**config.mk**
```make
export PLATFORM = ihp-sg13g2
export DESIGN_NAME = piso_serializer
export DESIGN_NICKNAME = d
export VERILOG_FILES = /design/src/rtl/piso_serializer.sv
export SDC_FILE = /design/constraint.sdc
export NUM_CORES = 1
export LEC_CHECK = 0
export BUFFER_PORTS_ARGS = -buffer_cell sg13g2_buf_2
export CAP_MARGIN = 0
export CELL_PAD_IN_SITES_DETAIL_PLACEMENT = 1
export CELL_PAD_IN_SITES_GLOBAL_PLACEMENT = 2
export CORE_AREA = 30 30 93 96
export CTS_BUF_LIST = sg13g2_buf_4 sg13g2_buf_8
export DETAILED_ROUTE_END_ITERATION = 8
export DIE_AREA = 0 0 123 126
export GPL_ROUTABILITY_DRIVEN = 0
export PLACE_DENSITY = 0.61
export REMOVE_ABC_BUFFERS = 1
export SLEW_MARGIN = 20
export SYNTH_ARGS = -nofsm -noshare
export SYNTH_HDL_FRONTEND = slang
export SYNTH_SLANG_ARGS = --single-unit
export TNS_END_PERCENT = 20
```
**constraint.sdc**
```tcl
create_clock -name clk -period 1.07 [get_ports clk]
set_input_delay 0.214 -clock clk [delete_from_list [all_inputs] [get_ports clk]]
set_output_delay 0.214 -clock clk [all_outputs]
set_load 0.01 [all_outputs]
```
**src/rtl/piso_serializer.sv**
```systemverilog
// piso_serializer: parallel-in, serial-out transmitter.
// Takes a WIDTH-bit word over a valid/ready handshake and shifts it out
// MSB-first on dout, holding each bit for CLKS_PER_BIT enabled cycles.
// bit_strobe marks the final cycle of each bit so a left-shift SIPO
// receiver (enable=bit_strobe, din=dout) rebuilds the word after WIDTH
// strobes. A word offered during the last-bit strobe is taken with no gap.
module piso_serializer #(
  parameter int WIDTH        = 4,
  parameter int CLKS_PER_BIT = 1
) (
  input  logic             clk,
  input  logic             rst,
  input  logic             enable,
  input  logic             load_valid,
  input  logic [WIDTH-1:0] load_data,
  output logic             load_ready,
  output logic             dout,
  output logic             bit_strobe,
  output logic             busy,
  output logic             done
);

  // Reject parameter values that cannot form a frame.
  if (WIDTH < 2 || CLKS_PER_BIT < 1) begin : g_bad_params
    $error("piso_serializer: WIDTH must be >= 2 and CLKS_PER_BIT must be >= 1");
  end

  // Bit counter spans 0..WIDTH-1; divider spans 0..CLKS_PER_BIT-1.
  localparam int BCW = (WIDTH > 1) ? $clog2(WIDTH) : 1;
  localparam int DCW = (CLKS_PER_BIT > 1) ? $clog2(CLKS_PER_BIT) : 1;

  localparam logic [BCW-1:0] LAST_BIT = BCW'(WIDTH - 1);
  localparam logic [DCW-1:0] LAST_DIV = DCW'(CLKS_PER_BIT - 1);

  typedef enum logic {
    IDLE,
    SHIFT
  } state_t;

  state_t           state_q, state_d;
  logic [WIDTH-1:0] shift_q, shift_d;
  logic [BCW-1:0]   bit_q, bit_d;
  logic [DCW-1:0]   div_q, div_d;
  logic             last_bit;
  logic             accept;

  // The shift register is all zeros whenever the FSM is idle (cleared by
  // reset, fully shifted out at frame end), so its MSB doubles as dout.
  assign dout = shift_q[WIDTH-1];
  assign busy = (state_q == SHIFT);

  // Next-state, handshake and strobe decode.
  always_comb begin
    // NOTE: every output of this block gets a default first so no path
    // leaves a signal unassigned, which would otherwise infer a latch.
    state_d    = state_q;
    shift_d    = shift_q;
    bit_d      = bit_q;
    div_d      = div_q;
    bit_strobe = 1'b0;
    last_bit   = 1'b0;
    load_ready = 1'b0;
    accept     = 1'b0;

    case (state_q)
      IDLE: begin
        load_ready = ~rst;
        accept     = load_valid & load_ready & enable;
        if (accept) begin
          state_d = SHIFT;
          shift_d = load_data;
          bit_d   = '0;
          div_d   = '0;
        end
      end

      SHIFT: begin
        bit_strobe = enable && (div_q == LAST_DIV);
        last_bit   = bit_strobe && (bit_q == LAST_BIT);
        load_ready = last_bit;
        accept     = last_bit & load_valid;
        if (enable) begin
          if (!bit_strobe) begin
            div_d = div_q + 1'b1;
          end else if (accept) begin
            // Back-to-back frame: reload and keep shifting without a gap.
            shift_d = load_data;
            bit_d   = '0;
            div_d   = '0;
          end else begin
            shift_d = {shift_q[WIDTH-2:0], 1'b0};
            div_d   = '0;
            if (last_bit) begin
              bit_d   = '0;
              state_d = IDLE;
            end else begin
              bit_d = bit_q + 1'b1;
            end
          end
        end
      end

      default: state_d = IDLE;
    endcase
  end

  // State and datapath registers; reset aborts any partial frame.
  always_ff @(posedge clk or posedge rst) begin
    if (rst) begin
      state_q <= IDLE;
      shift_q <= '0;
      bit_q   <= '0;
      div_q   <= '0;
      done    <= 1'b0;
    end else begin
      // NOTE: sequential state uses non-blocking assignments so every
      // register samples the pre-edge value of its neighbours.
      state_q <= state_d;
      shift_q <= shift_d;
      bit_q   <= bit_d;
      div_q   <= div_d;
      done    <= last_bit;
    end
  end

endmodule

```
==> impl_metrics.toml, run 1 <==
[outcome]
status = "finished, final reports clean"

[power]
leakage_uw = 0.183
vdd_ir_drop_max_uv = 2510
power_density_nw_per_um2 = 990

[die]
taps = 0
die_h_um = 126
std_cell_rows = 17
dieWidth_um = 123
initial_core_util_pct = 21.4
coreArea_um2 = 4010
dieArea_um2 = 15500
io_pins = 13

[routing]
routed-via-count = 412
finalWirelength_um = 1800
wirelength_metal2_um = 995
drc = 0
viasPerCell = 5.72
wl_metal4_um = 0
wl_metal3_um = 806
drt_iter0_markers = 13
antenna_left = 0
wl_per_cell_um = 25.0
drt_first_pass_iters = 2

[sta]
worst_slew_pin_slew_ns = 0.230
tns_ns = 0
max_freq_ghz = 1.00
final_max_slew_viol_count = 0
period_needed_ns = 0.997
fin_crit_sh_pct = 93.2
whs_ns = 0.222
finalSetupViolCount = 0
slew-limit-headroom_pct = 90.8
drv_fanout = 0
setup_slack_ns = 0.0726
hold_viol = 0
fin_skew_ns = 0.00196
rsz0062_at_grt = "false"

[worst_setup_path]
crit_family = "simple AND/OR/NAND/NOR gates"
endpoint_kind = "primary output"
worstSetupPathType = "reg2out"
startpoint_type = "register"
slowest_delay_ns = 0.19
critPathMaxFanout = 5
cp_data_required_time_ns = 0.86
cpMaxStageDelayCell = "dfrbpq_1"
critPathBufInv = 1
worstPathArrival_ns = 0.78
crit_chain = "nor2b_2 -> and4_1 -> a21o_1 -> buf_2"

[clock_network]
post_cts_resize_count = 0
cts_root_buffer = "buf_4"
path_clk_slew_ns = 0.04
tritoncts = "done"
postCtsHoldBufs = 0
postCtsSetupRepairBufs = 0
numCtsBuffers = 3
cts_max_level = 1
clock_latency_ns = 0.16
cts_buffer_depth = 2
clock-sinks = 9

[grt]
overflow = 0
grt_pass1_wl_um = 2840
grt_max_degree = 9
grt_antenna_before_repair = 0
grt_pass1_vias = 431
globalRouteTotalUtil_pct = 1.69

[place]
post-place-ws_ns = 0.0891
place_area_um2 = 969
portBuffers = 12
dp_cells = 68
dp_hpwl_um = 1500

[synthesis]
syn-cell-area_um2 = 860
synth_seq_cells = 9
synthFlopType = "dfrbpq_1"
synth.top_cell.area_share_pct = 51.3
ys_top_cells_by_count = "dfrbpq_1, o21ai_1, a21oi_1, inv_1"
avgSynthCellArea_um2 = 16.2
netlist_instances = 53
synth_cell_types = 19
synthTopCellsByArea = "dfrbpq_1, o21ai_1, a21oi_1"
yosysTopAreaCell = "dfrbpq_1"
ys_seq_area_share_pct = 51.3
yosysWarnings = 1

[job]
drv_cap = 0

[cells_and_area]
seqCellArea_um2 = 441
n_fill_cell = 311
fin_area_um2 = 1020
diodes = 0
multi_input_area_um2 = 347
flow.area_growth_from_synthesis_pct = 18.4
drive_gt1_share_pct = 27.8
nNetsFinal = 81
fin_cells = 72

[min_path]
hold_path.class = "in2reg"
[kinds of logic after synthesis]
kind of cell	count (synthesis)	share of synthesized area (%)
buffers and inverters	8	8.44
AO/OA/AOI/OAI	19	21.3
AND/OR/NAND/NOR	17	19.0
flip-flops	9	51.3
[final timing paths]
path                               from    endpoint  slack (ns)  depth (start not counted)
max in group asynchronous           rst  shift_q[0]        0.54                          3
hold / removal             load_data[0]  shift_q[0]        0.22                          3
setup reg to reg                   busy  shift_q[3]        0.19                          5
hold reg to reg                   div_q       div_q        0.28                          1
setup / recovery                  div_q  load_ready        0.07                          4
min in group asynchronous           rst    bit_q[0]        0.42                          3
[area by class of cell]
cell class	instances	area share, %
sequential	9	43.3
multi-input combinational	36	34.0
timing repair buffer	17	14.4
clock buffer	3	4.28
inverter	6	3.39
clock inverter	1	0.535
[flip-flops by register name, summed over array words and instances, names as in the netlist]
signal and cells:
bit_q 2, busy 1, shift_q 4, done 1
div_q 1
[placed cells by master (no fill, tap or decap)]
master	count
buf_2	13
o21ai_1	9
dfrbpq_1	9
inv_1	6
a21oi_1	5
a22oi_1	4
nor2_1	4
buf_1	4
buf_4	3
nand2_1	2
nor2b_1	2
and2_1	2
nand3_1	2
nor2b_2	1
inv_2	1
and4_2	1
nand4_1	1
and4_1	1
a21o_1	1
nand2_2	1
[tightest hold or removal path, cell delays in order]
cell	delay [ns]
buf_2	0.06
o21ai_1	0.04
o21ai_1	0.05
[per-stage QoR]
step / util (%) / power, uW
6_report: 25.4 / 1010
5_1_grt: 25.4 / 1060
4_1_cts: 25.4 / 1020
3_5_place_dp: 24.2 / 835
3_3_place_gp: 24.2 / 837
2_1_floorplan: - / 748
[per-layer routing]
metal / track usage [%] / vias up / part of all wire (%)
Metal1: - / 231 / -
Metal3: 2.57 / 0 / 45
Metal2: 4.45 / 181 / 55
Metal5: 0 / - / 0
Metal4: 0 / 0 / 0
[where the power goes]
| part | internal [uW] | switching [uW] |
|---|---|---|
| clock network | 106 | 77.3 |
| registers | 588 | 57.5 |
| logic | 78.7 | 101 |
| total | 773 | 235 |
No activity file was read; power rests on OpenSTA's default activity.
==> run 2, diff against run 1 <==
--- a/config.mk
+++ b/config.mk
@@ -14,6 +14,7 @@
 export DETAILED_ROUTE_END_ITERATION = 8
 export DIE_AREA = 0 0 123 126
 export GPL_ROUTABILITY_DRIVEN = 0
+export GPL_TIMING_DRIVEN = 0
 export PLACE_DENSITY = 0.61
 export REMOVE_ABC_BUFFERS = 1
 export SLEW_MARGIN = 20
==> run 2 against run 1 <==
  * Final cell count did not move
  * Routed wire length increased by 5.4%
  * Via count grew 1.5%
  * Worst hold slack improved by 0.0010 ns
  * Largest power group unchanged
==> impl_metrics.toml, run 2 (synthesized netlist as in run 1, its figures left out) <==
[outcome]
status = "finished, final reports clean"

[clock_network]
clock_latency_ns = 0.17
cts_buffer_depth = 2
cts_root_buffer = "buf_4"
tritoncts = "done"
numCtsBuffers = 3
clock-sinks = 9
cts_max_level = 1
path_clk_slew_ns = 0.04

[die]
initial_core_util_pct = 21.4
coreArea_um2 = 4010
std_cell_rows = 17
dieWidth_um = 123
dieArea_um2 = 15500
die_h_um = 126
taps = 0
io_pins = 13

[place]
post-place-ws_ns = -0.0360
dp_hpwl_um = 1500
portBuffers = 12
dp_cells = 66

[cells_and_area]
largest-register = "shift_q"
final_cell_mix = "buf_2, o21ai_1, dfrbpq_1"
largest_reg_flops = 4
reg.largest.list = "shift_q x4, bit_q x2"
flow.area_growth_from_synthesis_pct = 20.7
nNetsFinal = 81
final_common_cell = "buf_2"
drive_gt1_share_pct = 31.9
diodes = 0
fin_cells = 72

[grt]
grt_pass1_vias = 472
overflow = 0
grt_pass1_wl_um = 2900
grt_max_degree = 9
grt_antenna_before_repair = 0
globalRouteTotalUtil_pct = 1.75

[sta]
fin_crit_sh_pct = 93.5
finalSetupViolCount = 0
worst_slew_pin_slew_ns = 0.204
hold_viol = 0
setup_slack_ns = 0.0698
drv_fanout = 0
fin_skew_ns = 0.00443
max_freq_ghz = 1.00
rsz0062_at_grt = "false"
period_needed_ns = 1.00
slew-limit-headroom_pct = 91.9
final_max_slew_viol_count = 0

[power]
power_density_nw_per_um2 = 988
vdd_ir_drop_max_uv = 2580
p_int_uw = 785
leakage_uw = 0.184
swShare_pct = 23.4
power.switching_uw = 240
power_frac_comb_pct = 18.9
sequentialPowerShare_pct = 62.9
clkPwrFrac_pct = 18.2

[min_path]
hold_path.class = "in2reg"

[routing]
wl_metal4_um = 0
routed-via-count = 418
drt_iter0_markers = 4
viasPerCell = 5.81
wl_per_cell_um = 26.4
drt_first_pass_iters = 3
finalWirelength_um = 1900
wl_metal3_um = 865
antenna_left = 0
drc = 0
wirelength_metal2_um = 1030

[worst_setup_path]
critPathMaxFanout = 8
startpoint_type = "register"
endpoint_kind = "primary output"
cp_data_required_time_ns = 0.86
worstSetupPathType = "reg2out"
worstPathArrival_ns = 0.79

[job]
drv_cap = 0
==> run 2: changes by cell type in the layout (fill, tap and decap cells not counted) <==
cell	change
buf_1	-2
buf_2	+1
buf_8	+1
dfrbpq_1	-1
dfrbpq_2	+1
==> run 2: path summary, 6_finish.rpt <==
kind | start | end | slack [ns] | cells after the start
setup / recovery | busy | load_ready | 0.07 | 4
setup reg to reg | busy | bit_q[1] | 0.16 | 6
hold reg to reg | shift_q[0] | shift_q[0] | 0.29 | 2
max in group asynchronous | rst | busy | 0.53 | 3
hold / removal | load_data[1] | shift_q[1] | 0.22 | 3
min in group asynchronous | rst | div_q | 0.34 | 2
==> run 2: critical path, cell delays in order, from the launching register on <==
cell,delay [ns]
dfrbpq_2,0.22
buf_8,0.09
and4_1,0.16
a21o_1,0.07
buf_2,0.08
==> run 2: through the flow <==
step | cell area, um2 | utilization, % | hold WS [ns] | TNS, ns | total power, uW
floorplan | 822 | - | 0.262 | 0 | 748
global placement | 931 | 23.2 | 0.275 | -0.134 | 822
detailed placement | 953 | 23.8 | 0.276 | -0.126 | 831
CTS | 1010 | 25.2 | 0.217 | 0 | 1030
global route | 1040 | 25.9 | 0.233 | 0 | 1080
finish | 1040 | 25.9 | 0.223 | 0 | 1020
==> run 2: final cells by class <==
cell class                      count  area, um2
Fill cell                         301       2970
Sequential cell                     9        443
Multi-Input combinational cell     36        347
Timing Repair Buffer               17        165
Clock buffer                        3       43.5
Inverter                            6       34.5
Clock inverter                      1       5.44
==> run 2: power by group through the flow <==
| stage | clock [uW] | combinational (uW) | sequential, uW |
|---|---|---|---|
| finish | 187 | 194 | 644 |
| global route | 209 | 218 | 654 |
| CTS | 194 | 189 | 644 |
| detailed placement | 0 | 184 | 647 |
| global placement | 0 | 168 | 654 |
| floorplan | 0 | 104 | 643 |
==> run 2: timing repair <==
action,CTS,global route
gates resized for setup,4,2
setup buffers,0,2
setup endpoints to repair,6,2
hold buffers,0,0
==> run 2: layer usage <==
metal / part of all wire (%) / up-vias / global-route usage [%]
Metal5: 0 / - / 0
Metal4: 0 / 0 / 0
Metal3: 46 / 0 / 2.93
Metal2: 54 / 190 / 4.24
Metal1: - / 228 / -
==> run 3, diff against run 2 <==
--- a/config.mk
+++ b/config.mk
@@ -5,6 +5,7 @@
 export SDC_FILE = /design/constraint.sdc
 export NUM_CORES = 1
 export LEC_CHECK = 0
+export ABC_AREA = 1
 export BUFFER_PORTS_ARGS = -buffer_cell sg13g2_buf_2
 export CAP_MARGIN = 0
 export CELL_PAD_IN_SITES_DETAIL_PLACEMENT = 1
@@ -15,7 +16,7 @@
 export DIE_AREA = 0 0 123 126
 export GPL_ROUTABILITY_DRIVEN = 0
 export GPL_TIMING_DRIVEN = 0
-export PLACE_DENSITY = 0.61
+export PLACE_DENSITY = 0.62
 export REMOVE_ABC_BUFFERS = 1
 export SLEW_MARGIN = 20
 export SYNTH_ARGS = -nofsm -noshare
==> run 3 against run 2 <==
  * Final cell count grew 11%
  * Highest routed layer unchanged
  * Register-to-register slack lost 0.05 ns
  * Sequential cell count stayed put
  * Design area increased by 2.6%
  * Non-clock buffer count rose by 1
  * Synthesized cell count is 9.4% higher
  * Via count down 3.1%
  * Fmax shrank 0.74%
  * Critical path depth rose by 1
==> impl_metrics.toml, run 3 <==
[routing]
wl_per_cell_um = 22.8
routed-via-count = 405
finalWirelength_um = 1820
drt_iter0_markers = 13
viasPerCell = 5.06
drt_first_pass_iters = 2
drc = 0
antenna_left = 0

[cells_and_area]
fin_util_pct = 26.6
nNetsFinal = 89
largest_reg_flops = 4
seqCellArea_um2 = 443
drive_gt1_share_pct = 33.8
final_cell_mix = "nand2_1, buf_2, inv_1"
n_fill_cell = 315
largest-register = "shift_q"
flow.area_growth_from_synthesis_pct = 27.3
multi_input_area_um2 = 325
fin_cells = 80
final_common_cell = "nand2_1"
diodes = 0
reg.largest.list = "shift_q x4, bit_q x2"

[die]
initial_core_util_pct = 20.9
taps = 0
io_pins = 13
coreArea_um2 = 4010
std_cell_rows = 17
dieArea_um2 = 15500
die_h_um = 126
dieWidth_um = 123

[synthesis]
yosysMostFrequentCell = "nand2_1"
synth_seq_cells = 9
synth_cell_types = 13
yosysWarnings = 1
synth.top_cell.area_share_pct = 52.7
yosysTopAreaCell = "dfrbpq_1"
synthTopCellsByArea = "dfrbpq_1, nand2_1, nand3_1"
ys_seq_area_share_pct = 52.7
syn-cell-area_um2 = 836
netlist_instances = 58
synthFlopType = "dfrbpq_1"
avgSynthCellArea_um2 = 14.4
ys_top_cells_by_count = "nand2_1, dfrbpq_1, inv_1"

[grt]
grt_pass1_vias = 457
globalRouteTotalUtil_pct = 1.74
grt_antenna_before_repair = 0
grt_pass1_wl_um = 2870
grt_max_degree = 9
overflow = 0

[worst_setup_path]
worstPathArrival_ns = 0.79
reg2reg_setup_slack_ns = 0.11
cp_data_required_time_ns = 0.86
endpoint_kind = "primary output"
reg2reg_depth = 7
worstSetupPathType = "reg2out"
startpoint_type = "register"
critPathMaxFanout = 8

[place]
dp_hpwl_um = 1470
dp_cells = 73
portBuffers = 12

[clock_network]
cts_buffer_depth = 2
numCtsBuffers = 3
clock-sinks = 9
cts_max_level = 1
clock_latency_ns = 0.17
tritoncts = "done"
cts_root_buffer = "buf_4"
path_clk_slew_ns = 0.04
postCtsHoldBufs = 0

[sta]
fin_skew_ns = 0.00129
worst_slew_pin_slew_ns = 0.114
rsz0062_at_grt = "false"
drv_fanout = 0
max_freq_ghz = 0.992
fin_crit_sh_pct = 94.2
final_max_slew_viol_count = 0
tns_ns = 0
slew-limit-headroom_pct = 95.4
finalSetupViolCount = 0
period_needed_ns = 1.01
hold_viol = 0

[outcome]
status = "finished, final reports clean"

[power]
vdd_ir_drop_max_uv = 2880
power_density_nw_per_um2 = 1210
leakage_uw = 0.179

[min_path]
hold_path.class = "in2reg"
hold_path_depth = 2

[job]
drv_cap = 0
run 3: changes by cell type after synthesis, sizes merged, moves of 3 or more:
cell / delta
inv: +6
o21ai: -6
nand3: +6
a22oi: -4
nor2b: -3
nand2: +14
run 3: final cells by class:
class	instances	area share (%)
clock buffer	3	4.09
clock inverter	1	0.511
inverter	12	6.64
multi-input combinational	37	30.5
sequential	9	41.6
timing repair buffer	18	16.7
run 3: what timing repair did:
item                                    CTS  global route
setup buffers                             3             0
pin swaps                                 2             1
cloned                                    0             0
endpoints found under the setup margin    8             4
gates resized for setup                   5             2
run 3: worst paths after layout:
kind | end | startpoint
worst max-delay path | bit_strobe | busy
worst min-delay path | div_q | enable
worst max register to register | shift_q[0] | busy
worst min register to register | div_q | div_q
max in group asynchronous | bit_q[0] | rst
min in group asynchronous | busy | rst
run 3: kinds of logic after synthesis:
kind of cell / after synthesis / share of synthesized area, %
AND/OR/NAND/NOR: 30 / 29.9
buffers and inverters: 12 / 8.46
flip-flops: 9 / 52.7
AO/OA/AOI/OAI: 7 / 8.89
run 3: where the power goes:
part           internal (uW)  total, uW  switching (uW)
sequential               640        696            56.2
clock                    106        189            82.7
combinational            192        405             213
run 3: worst max-delay path, stage by stage (launching register included):
cell	delay [ns]
dfrbpq_2	0.21
buf_8	0.09
nand3_1	0.11
buf_1	0.09
inv_1	0.04
buf_2	0.09
run 3: routing by layer:
| layer | up-vias | track usage (%) | routed length (um) |
|---|---|---|---|
| Metal5 | - | 0 | 0 |
| Metal4 | 0 | 0 | 0 |
| Metal3 | 0 | 2.70 | 774 |
| Metal2 | 172 | 4.48 | 1050 |
| Metal1 | 233 | - | - |
run 3: per-stage QoR:
step / area (um2) / power [uW] / hold WS, ns / worst slack (ns)
after floorplan: 836 / 919 / 0.254 / 0.228
after global placement: 945 / 1050 / 0.267 / 0.00663
after detailed placement: 967 / 1070 / 0.268 / -0.279
after CTS: 1060 / 1300 / 0.211 / 0.00917
after global routing: 1070 / 1370 / 0.219 / 0.00204
final: 1070 / 1290 / 0.211 / 0.0623
